### src/rtl/imm_extend_pipe.sv
// imm_extend_pipe: immediate-extension unit with a DEPTH-entry result FIFO.
// Each pushed immediate is extended at push time (sign, zero, upper/LUI, mode 11),
// stored as {err, data}, and presented at the FIFO head through registered outputs.
// Optional feature macro: IMM_EXT_BYTE_MODE_EN
//   defined     -> mode 11 is a byte sign-extend (LB), err bit 0 (needs IN_W >= 8)
//   not defined -> mode 11 is illegal: data 0, err bit 1, entry still queued
module imm_extend_pipe #(
   parameter int IN_W  = 16,
   parameter int OUT_W = 32,
   parameter int DEPTH = 2,
   localparam int CNT_W = $clog2(DEPTH + 1)
) (
   input  logic             clk,
   input  logic             reset,
   input  logic             flush,
   input  logic             in_valid,
   output logic             in_ready,
   input  logic [IN_W-1:0]  imm_in,
   input  logic [1:0]       mode_in,
   output logic             out_valid,
   input  logic             out_ready,
   output logic [OUT_W-1:0] imm_out,
   output logic             err_out,
   output logic [CNT_W-1:0] count
);

   localparam int PTR_W = (DEPTH > 1) ? $clog2(DEPTH) : 1;
   localparam int ENT_W = OUT_W + 1;

   // Extension of one immediate into a FIFO entry {err, data}.
   function automatic logic [ENT_W-1:0] ext_fn(input logic [IN_W-1:0] imm,
                                               input logic [1:0]      mode);
      logic [ENT_W-1:0] ent;
      case (mode)
         2'b00:   ent = {1'b0, {(OUT_W-IN_W){imm[IN_W-1]}}, imm};
         2'b01:   ent = {1'b0, {(OUT_W-IN_W){1'b0}}, imm};
         2'b10:   ent = {1'b0, imm, {(OUT_W-IN_W){1'b0}}};
`ifdef IMM_EXT_BYTE_MODE_EN
         2'b11:   ent = {1'b0, {(OUT_W-8){imm[7]}}, imm[7:0]};
`else
         2'b11:   ent = {1'b1, {OUT_W{1'b0}}};
`endif
         default: ent = {ENT_W{1'b0}};
      endcase
      return ent;
   endfunction

   logic [ENT_W-1:0] mem_q [DEPTH];
   logic [PTR_W-1:0] wr_q, wr_d;
   logic [PTR_W-1:0] rd_q, rd_d;
   logic [CNT_W-1:0] count_q, count_d;
   logic [ENT_W-1:0] head_q, head_d;
   logic [ENT_W-1:0] new_entry_s;
   logic             push_s;
   logic             pop_s;

   assign in_ready    = (count_q != CNT_W'(DEPTH));
   assign out_valid   = (count_q != {CNT_W{1'b0}});
   assign push_s      = in_valid && in_ready;
   assign pop_s       = out_valid && out_ready;
   assign new_entry_s = ext_fn(imm_in, mode_in);
   assign imm_out     = head_q[OUT_W-1:0];
   assign err_out     = head_q[OUT_W];
   assign count       = count_q;

   // Next-state for pointers, occupancy and the registered head (holds last pop when empty).
   always_comb begin
      wr_d    = wr_q;
      rd_d    = rd_q;
      count_d = count_q;
      head_d  = head_q;
      if (flush) begin
         wr_d    = {PTR_W{1'b0}};
         rd_d    = {PTR_W{1'b0}};
         count_d = {CNT_W{1'b0}};
         head_d  = {ENT_W{1'b0}};
      end else begin
         if (push_s) begin
            wr_d = wr_q + PTR_W'(1);
         end else begin
            wr_d = wr_q;
         end
         if (pop_s) begin
            rd_d = rd_q + PTR_W'(1);
         end else begin
            rd_d = rd_q;
         end
         case ({push_s, pop_s})
            2'b10:   count_d = count_q + CNT_W'(1);
            2'b01:   count_d = count_q - CNT_W'(1);
            default: count_d = count_q;
         endcase
         if (count_d != {CNT_W{1'b0}}) begin
            // The new head is the incoming entry when nothing older survives this edge.
            if ((count_q == {CNT_W{1'b0}}) || ((count_q == CNT_W'(1)) && pop_s)) begin
               head_d = new_entry_s;
            end else begin
               head_d = mem_q[rd_d];
            end
         end else begin
            head_d = head_q;
         end
      end
   end

   // State registers; async reset discards everything, flush is folded into the _d values.
   always_ff @(posedge clk or posedge reset) begin
      if (reset) begin
         wr_q    <= {PTR_W{1'b0}};
         rd_q    <= {PTR_W{1'b0}};
         count_q <= {CNT_W{1'b0}};
         head_q  <= {ENT_W{1'b0}};
      end else begin
         wr_q    <= wr_d;
         rd_q    <= rd_d;
         count_q <= count_d;
         head_q  <= head_d;
      end
   end

   // FIFO storage write; a flush cycle drops the push.
   always_ff @(posedge clk or posedge reset) begin
      if (reset) begin
         for (int i = 0; i < DEPTH; i++) begin
            mem_q[i] <= {ENT_W{1'b0}};
         end
      end else if (push_s && !flush) begin
         mem_q[wr_q] <= new_entry_s;
      end
   end

endmodule
### config.mk
export PLATFORM = ihp-sg13g2
export DESIGN_NAME = imm_extend_pipe
export DESIGN_NICKNAME = d
export VERILOG_FILES = /design/src/rtl/imm_extend_pipe.sv
export SDC_FILE = /design/constraint.sdc
export NUM_CORES = 1
export LEC_CHECK = 0
export BUFFER_PORTS_ARGS = -buffer_cell sg13g2_buf_2
export CAP_MARGIN = 10
export CELL_PAD_IN_SITES_DETAIL_PLACEMENT = 1
export CELL_PAD_IN_SITES_GLOBAL_PLACEMENT = 1
export CORE_MARGIN = 22
export CORE_UTILIZATION = 47
export CTS_CLUSTER_DIAMETER = 40
export CTS_CLUSTER_SIZE = 4
export DETAILED_ROUTE_END_ITERATION = 8
export MAX_ROUTING_LAYER = Metal4
export PLACE_DENSITY_LB_ADDON = 0.1
export SETUP_SLACK_MARGIN = 0.4
export SLEW_MARGIN = 20
export SYNTH_ARGS = -nofsm -noshare
export SYNTH_HDL_FRONTEND = slang
export SYNTH_SLANG_ARGS = --single-unit
### constraint.sdc
create_clock -name clk -period 2.8 [get_ports clk]
set_input_delay 0.14 -clock clk [delete_from_list [all_inputs] [get_ports clk]]
set_output_delay 0.14 -clock clk [all_outputs]
set_load 0.01 [all_outputs]
==> Yosys cells after proc, flatten, opt, wreduce, memory -nomap -nowiden <==
Cells that the tools add are included.
{ "classes": {"n_eq_ne": 7, "magnitude_cmp": 3, "n_mux": 18, "n_reduce_logical": 13, "addsub": 4, "bitwise": 2} }
{ "ops": {"columns": ["operator", "count"], "rows": [
  ["$mux W33", 7],
  ["$pmux W33 S4", 1],
  ["$bwmux W66", 1],
  ["$demux W33 S1", 1],
  ["$reduce_bool A2 Y1", 4],
  ["$eq A2 B1 Y1 const B", 3],
  ["$eq A2 B2 Y1 const B", 3],
  ["$logic_and A1 B1 Y1", 5],
  ["$mux W1", 5],
  ["$ge A2 B2 Y1 const B", 2],
  ["$logic_not A2 Y1", 2],
  ["$mux W2", 2],
  ["$not A1 Y2", 2],
  ["$pmux W2 S2", 1],
  ["$add A1 B1 Y1 const B", 2],
  ["$add A2 B1 Y2 const B", 1],
  ["$lt A2 B1 Y1 const B", 1],
  ["$ne A2 B2 Y1 const B", 1],
  ["$sub A2 B1 Y2 const B", 1],
  ["$logic_not A1 Y1", 1],
  ["$logic_or A1 B1 Y1", 1]
]} }
{ "word_totals": {"inputBits": 23, "regBits": 103, "wordCells": 53} }

==> Depth between registers and ports, before layout <==
Gate-level depths: netlist of run 1.
{ "depth": {"depth_word": 11, "mapped_depth": 8} }

==> Worst setup path before layout of run 1 <==
OpenSTA, ideal clock, no wires.
{ "synth_path": {"path_kind": "reg2reg", "startpoint": "register count_q[1], in the netlist count[1]", "endpoint": "register head_q[0]", "t_required_ps": 2678, "stages_incl_launch_ff": 9, "path_buffers": 4, "slack_ps": 1705, "synth_period_minus_slack_ps": 1095, "setup_time_ps": 122, "t_arrival_ps": 973, "path_cell_list": "dfrbpq_1 -> buf_8 -> and2_1 -> mux2_1 -> buf_8 -> and2_1 -> buf_8 -> buf_16 -> mux2_1"} }
{ "synth_via": {"elab_chain_len": 11, "word_cells_on_any_way": 25, "cone_classes": "add/sub: 2; eq/ne: 4; mux: 10; bitwise: 1; reduce/logical: 8"} }
{ "synth_lines": {"columns": ["element", "line", "source"], "rows": [
  ["from (decl)", "51", "logic [CNT_W-1:0] count_q, count_d;"],
  ["from (signal assigned)", "111", "count_q <= {CNT_W{1'b0}};"],
  ["from (signal assigned)", "116", "count_q <= count_d;"],
  ["$reduce_bool A2 Y1", "58", "assign out_valid = (count_q != {CNT_W{1'b0}});"],
  ["$logic_and A1 B1 Y1", "60", "assign pop_s = out_valid && out_ready;"],
  ["$mux W1", "83", "if (pop_s) begin"],
  ["$mux W1", "72", "if (flush) begin"],
  ["$not A1 Y2 (implied by the code)", "98", "head_d = mem_q[rd_d];"],
  ["$mux W33 (implied by the code) (3 in a row)", "98", null],
  ["$mux W33", "95", "if ((count_q == {CNT_W{1'b0}}) || ((count_q == CNT_W'(1)) && pop_s)) begin"],
  ["$mux W33", "93", "if (count_d != {CNT_W{1'b0}}) begin"],
  ["$mux W33", "72", null],
  ["to (signal assigned)", "112", "head_q <= {ENT_W{1'b0}};"],
  ["to (decl)", "52", "logic [ENT_W-1:0] head_q, head_d;"]
]} }
Parallel ways exist; a longest one is shown, timed or not. The select of a mux whose other input is x is not followed.
A chain may end at the register's enable or synchronous reset.

==> Worst setup path in the final report of run 1 <==
{ "layout_path": {"startpoint": "register count_q[1], in the netlist count[1]", "endpoint": "register head_q[20]"} }
The elaborated chain is that of the path after synthesis.

==> key figures, run 1 <==
Setup path
  – CP max stage delay: 250 ps
  – R2r setup slk: 1220 ps
  – CP max stage cell: buf_1
  – CP startpoint: count[1]
  – Worst path buffer plus inverter count: 4
  – Critical path type: flop to flop
  – CP delay by family, top: buffers and inverters
  – RR Startpoint: count[1]
  – Crit. End Element: flop
  – Startpoint Class: flop
  – CP required: 2970 ps
  – Crit-path most repeated cell: buf_1
  – CP arrival: 1750 ps
  – Crit path max fanout: 8
  – Worst path cell trace: inv_1 > and2_1 > buf_1 > buf_2 > buf_1 > mux2_1 > o21ai_1

Floorplan
  – Starting density of the core: 47.5%
  – Core Rows: 37
  – Die Wd: 185 um
  – CORE AREA: 0.0197 sq mm
  – Die height: 185 um
  – TAP cells: 0
  – IO Pins: 60
  – Area of the die: 0.0343 sq mm

STA
  – Worst hold margin: 89.4 ps
  – Max-fanout violation count: 1
  – Slew headroom: 85.4%
  – Worst Tran Pin Value: 365 ps
  – RSZ-0062 raised after global routing: no
  – Final setup fails: 0
  – Peak Freq: 632 MHz
  – Slew Limit Fails: 0
  – Clk_skew: 7.10 ps
  – Final hold vios: 0
  – Setup TNS: 0 ps
  – Final clock period utilization by the worst path: 56.5%
  – Min cycle time layout: 1580 ps

Global route
  – Vias in the first global route: 4430
  – Global route overflow: 0
  – Metal4 usage: 0%
  – Largest net degree at the start of global routing: 17
  – GR Util Metal2: 19.7%
  – Global-route wire length before repair: 30.7 mm
  – All-layer global routing usage: 11.0%
  – Initial antenna violation count: 0
  – Metal3 Resource Use GR: 12.6%
  – Gr busiest metal: Metal2

Worst hold path
  – HP Start: imm_in[2]
  – Min-Delay Path Class: input pin to flop

Logic synthesis
  – FF+latch count, synth: 103
  – Synth unique cells: 23
  – Syn. warnings: 1
  – Synth Cell Area: 0.00937 sq mm
  – Syn Nets: 555
  – Syn Area/Cell: 17.6 sq um
  – Synthesized instance count: 532
  – Post-synthesis sequential area ratio: 53.8%

Route
  – DR iter-0 viols: 135
  – Vias: 4050
  – Vias per cell: 6.38
  – WL per Instance: 30.4 um
  – Final ANT Viol Nets: 0
  – Drt drc: 0
  – DRT Pass-1 Iters: 5
  – Drt total wl: 19.3 mm

Clock network
  – Resize count post-CTS: 0
  – H-tree depth: 4
  – CTS sink count: 103
  – Clock-pin slew on the worst setup and hold paths: 30 ps
  – CTS Buf Count: 17
  – Setup bufs post-CTS: 0
  – CTS Buffer Depth: 2
  – CTS root buffer: buf_8
  – CTS tree: done
  – Hold Buf Count CTS: 0
  – Worst skew pair latency: 300 ps

Cells and area
  – Final net count: 651
  – Commonest non-fill, non-tap cell in the layout: dfrbpq_1
  – ANT cells: 0
  – Leading cell types in the layout, fill and taps excluded: 103 x dfrbpq_1, 101 x nand2_1, 83 x o21ai_1, 67 x buf_1, 61 x buf_2
  – Share of cells above drive strength 1: 12.4%
  – Area delta synth->final: 13.6%

Power and ir drop
  – Net Sw Frac: 18.5%
  – Clock power frac: 32.1%
  – NetSw: 0.000751 W
  – Total power: 0.00407 W
  – Leak pwr: 575 nW
  – Gate power share: 10.3%
  – Internal: 0.00332 W
  – Cell Pwr Density: 382 mW/mm^2
  – Maximum vdd drop: 2.24 mV
  – Flop pwr share: 57.6%

Job
  – Max_cap viols: 0

Placed design
  – Hpwl dp: 15.3 mm
  – RePlAce Congestion: 0.664
  – Port Buf Inserts: 59

Outcome
  – Outcome: finished with violations
  – Failing checks: fanout limit
-- final cells by class --
cell class | instances | area, sq um
fillers | 1288 | 9090
multi-input cells | 342 | 3570
repair buffers | 128 | 1040
clock inverters | 9 | 49.0
clock buffers | 17 | 749
flip-flops and latches | 103 | 5050
inverters | 36 | 196
-- worst min-delay path, cell delays in order --
cell,delay [ps]
buf_2,70
nand2b_1,70
o21ai_1,60
-- sequential cells by signal (all words and copies together), names as in the netlist --
| signal | count |
|---|---|
| wr_q | 1 |
| mem_q | 66 |
| head_q | 33 |
| count | 2 |
| rd_q | 1 |
-- synthesized netlist by cell type (all sizes together) --
cell type,number,share of area (%)
nor2,5,0.39
nand3,19,1.8
nand3b,1,0.14
o21ai,83,8.0
inv,36,2.1
dfrbpq,103,54
nand2b,21,2.1
a22oi,17,2.0
a21o,16,2.2
xor2,2,0.31
nand4,2,0.23
and2,4,0.39
xnor2,2,0.31
a21oi,3,0.29
mux2,48,9.3
buf,51,6.0
a221oi,18,2.8
nand2,101,7.8
-- final timing paths --
check	end	depth (start not counted)
worst max-delay path	head_q[20]	7
worst min-delay path	mem_q[2]	3
worst max register to register	head_q[20]	7
worst min register to register	mem_q[49]	2
max in group asynchronous	mem_q[13]	5
min in group asynchronous	head_q[26]	2
-- logic make-up (layout without fill, tap and decap cells) --
| group | Yosys count | in the layout | synth area share, % |
|---|---|---|---|
| buffers and inverters | 87 | 190 | 8.11 |
| multiplexers | 48 | 48 | 9.29 |
| XOR/XNOR | 4 | 4 | 0.619 |
| flip-flops | 103 | 103 | 53.8 |
| AND/OR/NAND/NOR | 153 | 153 | 12.9 |
| AO/OA/AOI/OAI | 137 | 137 | 15.2 |
-- layer usage --
| layer | wire length [um] | share of wire (%) | up-vias |
|---|---|---|---|
| Metal1 | - | - | 2085 |
| Metal2 | 10400 | 54 | 1906 |
| Metal3 | 8630 | 45 | 59 |
| Metal4 | 262 | 1.4 | 0 |
| Metal5 | 0 | 0 | - |
-- metrics by stage --
step                      std cells  area [sq um]  worst slack (ps)  util [%]
final                           635         10600              1220      53.9
after global routing            635         10600              1050      53.9
after CTS                       635         10600              1200      53.9
after detailed placement        609          9850              1200      49.9
after global placement          609          9850              1310      49.9
after floorplan                 532          9370               680         -
-- power by group through the flow --
| stage | logic (W) | clock network [W] | registers, W |
|---|---|---|---|
| 5_1_grt | 0.000472 | 0.00137 | 0.00236 |
| 3_5_place_dp | 0.000421 | 0 | 0.00236 |
| 3_3_place_gp | 0.000404 | 0 | 0.00236 |
| 6_report | 0.000419 | 0.00131 | 0.00234 |
| 2_1_floorplan | 0.000298 | 0 | 0.00235 |
| 4_1_cts | 0.000424 | 0.00132 | 0.00234 |
Power figures use the tool's default switching activity.
==> run 2, diff against run 1 <==
==> constraint.sdc (replaced) <==
create_clock -name clk -period 1.6 [get_ports clk]
set_input_delay 0.08 -clock clk [delete_from_list [all_inputs] [get_ports clk]]
set_output_delay 0.08 -clock clk [all_outputs]
set_load 0.01 [all_outputs]
==> run 2 against run 1 <==
The run still ends with fanout limit unresolved; clock power increased by 74%; hold slack got worse by 65 ps; via count increased by 5.6%; critical path depth increased by 1; routed wire length increased by 7.2%; sequential power increased by 75%; critical path type is now input pin to flop; critical endpoint is now mem_q[64].
==> key figures, run 2 (synthesis results as in run 1) <==
Clock network
  – CTS Buffer Depth: 2 (unchanged)
  – CTS root buffer: buf_8
  – CTS tree: done
  – H-tree depth: 4 (unchanged)
  – Worst skew pair latency: 300 ps (about the same)
  – Clock-pin slew on the worst setup and hold paths: 30 ps (about the same)
  – CTS Buf Count: 17 (unchanged)
  – CTS sink count: 103 (unchanged)

Power and ir drop
  – Flop pwr share: 56.9% (-0.7 points)
  – NetSw: 0.00134 W (+78%)
  – Net Sw Frac: 18.6% (+0.095 points)
  – Leak pwr: 554 nW (-3.7%)
  – Gate power share: 11.4% (+1.1 points)
  – Clock power frac: 31.7% (-0.4 points)
  – Internal: 0.00587 W (+77%)
  – Maximum vdd drop: 7.36 mV (+230%)
  – Cell Pwr Density: 648 mW/mm^2 (+70%)

Cells and area
  – Final Non-Filler Cells: 665 (+4.7%)
  – Leading cell types in the layout, fill and taps excluded: 101 x nand2_1, 100 x dfrbpq_1, 83 x o21ai_1, 80 x buf_2, 55 x buf_1
  – Final net count: 681 (+4.6%)
  – Area delta synth->final: 18.6%
  – Max reg flops: 66 (unchanged)
  – Share of cells above drive strength 1: 18.8% (+6.4 points)
  – Top reg by flops: mem_q
  – ANT cells: 0 (unchanged)
  – Commonest non-fill, non-tap cell in the layout: nand2_1

Outcome
  – Failing checks: fanout limit
  – Outcome: finished with violations

Global route
  – Initial antenna violation count: 0 (unchanged)
  – All-layer global routing usage: 11.5% (+0.49 points)
  – Metal4 usage: 0.213% (+0.21 points)
  – Gr busiest metal: Metal2
  – Vias in the first global route: 4558 (+2.9%)
  – Global-route wire length before repair: 31.6 mm (+3.2%)
  – GR Util Metal2: 20.7% (+0.93 points)
  – Metal3 Resource Use GR: 13.0% (+0.36 points)
  – Global route overflow: 0 (unchanged)
  – Largest net degree at the start of global routing: 17 (unchanged)

STA
  – Slew Limit Fails: 0 (unchanged)
  – Worst Tran Pin Value: 270 ps (-95.8 ps)
  – Final setup fails: 0 (unchanged)
  – Max-fanout violation count: 1 (unchanged)
  – Slew headroom: 89.2% (+3.8 points)
  – Final clock period utilization by the worst path: 73.9%
  – Peak Freq: 846 MHz
  – Setup TNS: 0 ps (unchanged)
  – RSZ-0062 raised after global routing: yes
  – Final hold vios: 0 (unchanged)
  – Clk_skew: 9.67 ps (+2.56 ps)
  – Min cycle time layout: 1180 ps

Floorplan
  – Die Wd: 185 um (unchanged)
  – Area of the die: 0.0343 sq mm (unchanged)
  – TAP cells: 0 (unchanged)
  – Core Rows: 37 (unchanged)
  – IO Pins: 60 (unchanged)
  – Starting density of the core: 47.5% (unchanged)
  – Die height: 185 um (unchanged)
  – CORE AREA: 0.0197 sq mm (unchanged)

Job
  – Max_cap viols: 0 (unchanged)

Route
  – Final ANT Viol Nets: 0 (unchanged)
  – DR iter-0 viols: 188 (+39%)
  – Drt drc: 0 (unchanged)
  – WL per Instance: 31.1 um (+2.4%)
  – DRT Pass-1 Iters: 4 (-1)
  – Drt total wl: 20.7 mm (+7.2%)
  – Vias per cell: 6.43 (+0.84%)
  – Vias: 4277 (+5.6%)

Worst hold path
  – Min-Delay Path Class: input pin to flop
  – HP Start: imm_in[5]

Setup path
  – Crit. End Element: flop
  – CP startpoint: flush
  – Critical path type: input pin to flop
  – Startpoint Class: input pin
  – CP arrival: 1340 ps (-410 ps)
  – CP required: 1750 ps (-1220 ps)
  – RR Startpoint: count[0]
  – Crit path max fanout: 8 (unchanged)

Placed design
  – Port Buf Inserts: 59 (unchanged)
  – Hpwl dp: 15.7 mm (+2.6%)
  – RePlAce Congestion: 0.658 (-0.87%)
  – Placed Cells: 618 (+1.5%)
[run 2: cell types whose count changed in the layout (fill, tap and decap cells not counted), sizes merged]
| cell | delta |
|---|---|
| buf | +26 |
| dlygate4sd3 | +4 |
[run 2: power groups by stage]
| stage | Clock, W | Sequential, W | Combinational, W |
|---|---|---|---|
| after floorplan | 0 | 0.00411 | 0.000522 |
| after global placement | 0 | 0.00412 | 0.000723 |
| after detailed placement | 0 | 0.00413 | 0.000756 |
| after CTS | 0.00232 | 0.00410 | 0.000790 |
| after global routing | 0.00242 | 0.00412 | 0.000911 |
| final | 0.00228 | 0.00410 | 0.000820 |
[run 2: critical path, cell delays in order]
cell	delay, ps
dlygate4sd3_1	360
buf_2	130
inv_2	70
nand4_1	230
buf_1	120
buf_1	100
buf_4	110
o21ai_1	130
[run 2: metal layers]
metal	part of all wire (%)	wire (um)	vias to the layer above
Metal1	-	-	2145
Metal2	52	10800	2055
Metal3	44	9160	77
Metal4	3.5	719	0
Metal5	0	0	-
[run 2: timing repair]
| item | CTS | global route |
|---|---|---|
| gates resized for setup | 18 | 28 |
| endpoints found under the hold margin | 4 | 4 |
| pin swaps | 3 | 10 |
| setup buffers | 10 | 7 |
| endpoints found under the setup margin | 77 | 82 |
| hold buffers | 1 | 3 |
[run 2: area by class of cell]
class                           count  area [sq um]
Fill cell                        1266          8620
Sequential cell                   103          5050
Multi-Input combinational cell    342          3570
Timing Repair Buffer              158          1490
Clock buffer                       17           749
Inverter                           36           205
Clock inverter                      9          49.0
[run 2: worst paths after layout]
path                              endpoint  slack, ps  cells after the start
worst max-delay path             mem_q[64]        420                      8
worst min-delay path              mem_q[5]         20                      3
worst max register to register   mem_q[64]        420                      6
worst min register to register   mem_q[59]        280                      2
max in group asynchronous       head_q[17]       1020                      4
min in group asynchronous       head_q[32]         80                      2
[run 2: metrics by stage]
step	hold slack [ps]	cell area [sq um]	total power (W)	setup slack, ps	utilization (%)
detailed placement	276	9960	0.00489	231	50.5
global route	0.566	11100	0.00746	343	56.3
floorplan	215	9380	0.00463	411	-
CTS	14.3	10900	0.00720	388	55.3
finish	24.9	11100	0.00720	418	56.3
global placement	271	9960	0.00484	278	50.5
==> run 3, diff against run 2 <==
--- a/config.mk
+++ b/config.mk
@@ -5,12 +5,13 @@
 export SDC_FILE = /design/constraint.sdc
 export NUM_CORES = 1
 export LEC_CHECK = 0
+export ABC_AREA = 1
 export BUFFER_PORTS_ARGS = -buffer_cell sg13g2_buf_2
 export CAP_MARGIN = 10
 export CELL_PAD_IN_SITES_DETAIL_PLACEMENT = 1
 export CELL_PAD_IN_SITES_GLOBAL_PLACEMENT = 1
 export CORE_MARGIN = 22
-export CORE_UTILIZATION = 47
+export CORE_UTILIZATION = 46
 export CTS_CLUSTER_DIAMETER = 40
 export CTS_CLUSTER_SIZE = 4
 export DETAILED_ROUTE_END_ITERATION = 8
==> constraint.sdc (replaced) <==
create_clock -name clk -period 1.1 [get_ports clk]
set_input_delay 0.055 -clock clk [delete_from_list [all_inputs] [get_ports clk]]
set_output_delay 0.055 -clock clk [all_outputs]
set_load 0.01 [all_outputs]
==> run 3 against run 2 <==
Highest routed layer unchanged; hold slack worse by 11 ps; the flow finishes with violations (fanout limit, setup timing); sequential power rose by 53%; setup slack worse by 520 ps; combinational power increased by 140%; non-clock buffer count grew 39; count of clock-buffer cells in the layout is 6 higher; critical endpoint is now head_q[15]; clock skew down 2.9 ps.
==> key figures, run 3 <==
Outcome
  – Outcome: finished with violations
  – Failing checks: fanout limit, setup timing

STA
  – Slew Limit Fails: 0 (unchanged)
  – Min cycle time layout: 1200 ps
  – Worst Tran Pin Value: 265 ps (-4.46 ps)
  – Final WS setup: -102 ps (-521 ps)
  – Slew headroom: 89.4% (+0.18 points)
  – Setup TNS: -3270 ps (-3270 ps)
  – Worst hold margin: 13.9 ps (-11.0 ps)
  – Max-fanout violation count: 1 (unchanged)
  – Clk_skew: 6.80 ps (-2.86 ps)
  – RSZ-0062 raised after global routing: yes
  – Final clock period utilization by the worst path: 109%
  – Peak Freq: 832 MHz
  – Final hold vios: 0 (unchanged)
  – Final setup fails: 70 (+70)

Global route
  – Largest net degree at the start of global routing: 17 (unchanged)
  – Global-route wire length before repair: 40.0 mm (+26%)
  – Vias in the first global route: 5540 (+22%)
  – All-layer global routing usage: 13.5% (+2.0 points)
  – Global route overflow: 0 (unchanged)
  – Initial antenna violation count: 0 (unchanged)

Placed design
  – RePlAce Congestion: 0.672 (+2.1%)
  – Port Buf Inserts: 59 (unchanged)
  – Hpwl dp: 17.7 mm (+13%)

Cells and area
  – Commonest non-fill, non-tap cell in the layout: nand2_1
  – Area delta synth->final: 40.9%
  – Leading cell types in the layout, fill and taps excluded: 145 x nand2_1, 97 x dfrbpq_1, 80 x buf_2, 71 x nand3_1, 71 x nand2_2
  – Number of fill cells: 1312 (+3.6%)
  – Final core utilization: 66.4% (+10 points)
  – Max reg flops: 66 (unchanged)
  – Share of cells above drive strength 1: 40.6% (+22 points)
  – Final net count: 858 (+26%)
  – ANT cells: 0 (unchanged)
  – Top reg by flops: mem_q

Power and ir drop
  – Total power: 0.0117 W (+63%)
  – Cell Pwr Density: 841 mW/mm^2 (+30%)
  – Maximum vdd drop: 9.87 mV (+34%)
  – Leak pwr: 482 nW (-13%)

Setup path
  – Crit path max fanout: 7 (-1)
  – CP startpoint: count[1]
  – Critical path type: flop to flop
  – CP max stage cell: dfrbpq_2
  – RR Endpoint: head_q[15]
  – R2r setup slk: -100 ps (-520 ps)
  – CP arrival: 1390 ps (+50 ps)
  – CP Depth: 12 (+4)
  – CP max stage delay: 220 ps (-140 ps)
  – Startpoint Class: flop
  – Crit. End Element: flop
  – CP required: 1290 ps (-460 ps)
  – Worst path buffer plus inverter count: 5 (-1)
  – RR Startpoint: count[1]
  – Worst path cell trace: buf_1 > inv_2 > a21oi_1 > nand2_1 > nand3_1 > nor2_2 > buf_8 > buf_16 > buf_16 > nor2b_1 > nand2_1 > nand2_1
  – Crit-path most repeated cell: nand2_1
  – R2r worst-path depth: 12 (+6)
  – CP delay by family, top: simple AND/OR/NAND/NOR gates

Logic synthesis
  – Syn. warnings: 1 (unchanged)
  – Largest family of logic cells by synthesized area: simple AND/OR/NAND/NOR gates
  – Most common cell in the netlist: nand2_1
  – XOR/XNOR Fraction of Synth Area: 0% (-0.62 points)
  – Synth area leader: dfrbpq_1
  – Mux cell area share after synthesis: 0% (-9.3 points)
  – Post-synthesis simple-gate area fraction: 32.6% (+20 points)
  – Synth area leaders: dfrbpq_1 51%, nand2_1 13%, nand3_1 6.5%
  – Syn Area/Cell: 14.9 sq um (-16%)
  – Syn Nets: 690 (+24%)
  – Synth top cells by count: 183 x nand2_1, 103 x dfrbpq_1, 71 x nand3_1, 67 x nor2_1, 54 x a21oi_1
  – FF+latch count, synth: 103 (unchanged)
  – Share of the synthesized area in the top cell type: 50.9% (-2.9 points)
  – Compound-Gate Fraction of Synth Area: 8.15% (-7.1 points)
  – Post-synthesis sequential area ratio: 50.9% (-2.9 points)
  – Synthesized instance count: 667 (+25%)
  – Synth unique cells: 18 (-22%)
  – Synth Flop Type: dfrbpq_1
  – Synth Cell Area: 0.00991 sq mm (+5.7%)

Floorplan
  – Die height: 191 um (+3.0%)
  – Starting density of the core: 47.1% (-0.38 points)
  – IO Pins: 60 (unchanged)
  – Core Rows: 38 (+2.7%)
  – Die Wd: 191 um (+3.0%)
  – TAP cells: 0 (unchanged)
  – CORE AREA: 0.0210 sq mm (+6.5%)
  – Area of the die: 0.0364 sq mm (+6.1%)

Clock network
  – CTS tree: done
  – CTS sink count: 103 (unchanged)
  – Worst skew pair latency: 310 ps (about the same)
  – H-tree depth: 4 (unchanged)
  – CTS root buffer: buf_8
  – CTS Buffer Depth: 2 (unchanged)
  – CTS Buf Count: 17 (unchanged)
  – Clock-pin slew on the worst setup and hold paths: 30 ps (about the same)

Job
  – Max_cap viols: 0 (unchanged)

Route
  – Vias per cell: 6.14 (-4.6%)
  – DR iter-0 viols: 293 (+56%)
  – DRT Pass-1 Iters: 4 (unchanged)
  – WL per Instance: 31.3 um (+0.49%)
  – Final ANT Viol Nets: 0 (unchanged)
  – Drt drc: 0 (unchanged)
  – Vias: 5204 (+22%)
  – Drt total wl: 26.5 mm (+28%)

Worst hold path
  – Worst Hold Path EP: count[1]
  – Min-Delay Path Class: input pin to flop
  – Worst hold path depth: 3 (unchanged)
  – HP Start: in_valid
[run 3: power by group]
| group | total (W) | internal, W | switching (W) |
|---|---|---|---|
| sequential | 0.00628 | 0.00595 | 0.000330 |
| combinational | 0.00200 | 0.00101 | 0.000991 |
| clock | 0.00346 | 0.00227 | 0.00120 |
[run 3: layout make-up]
class | count | area, sq um | share of cell area, %
Clock buffer | 23 | 793 | 5.68
Sequential cell | 103 | 5060 | 36.2
Clock inverter | 9 | 49.0 | 0.351
Timing Repair Buffer | 197 | 3300 | 23.7
Inverter | 29 | 196 | 1.40
Multi-Input combinational cell | 487 | 4560 | 32.7
[run 3: logic make-up after synthesis]
group	count (synthesis)
flip-flops	103
buffers and inverters	77
AND/OR/NAND/NOR	398
AO/OA/AOI/OAI	89
[run 3: layer usage]
layer / vias to the layer above / global-route usage (%) / wire length [um]
Metal1: 2557 / - / -
Metal3: 124 / 14.8 / 11200
Metal2: 2523 / 25.0 / 14600
Metal4: 0 / 0.271 / 747
Metal5: - / - / 0
[run 3: repair_timing]
item | in CTS | in global routing
endpoints found under the setup margin | 107 | 111
setup buffers | 16 | 7
hold buffers | 2 | 0
resized for setup | 143 | 73
endpoints found under the hold margin | 7 | 0
pin swaps | 11 | 22
[run 3: worst min-delay path: stages]
cell and delay (ps):
buf_2 80, nand3_1 70, a21oi_1 80
[run 3: worst max-delay path by stage]
stage and endpoint:
6_report head_q[15], 5_1_grt head_q[15], 4_1_cts head_q[25], 3_5_place_dp head_q[11], 3_3_place_gp head_q[10], 2_1_floorplan head_q[0]
[run 3: through the flow]
step           std cells  cell area (sq um)  worst slack, ps
3_3_place_gp         791              11200            -10.1
3_5_place_dp         791              11200            -83.8
4_1_cts              841              13400            -28.3
2_1_floorplan        667              10300              109
6_report             848              14000             -102
5_1_grt              848              14000             -188
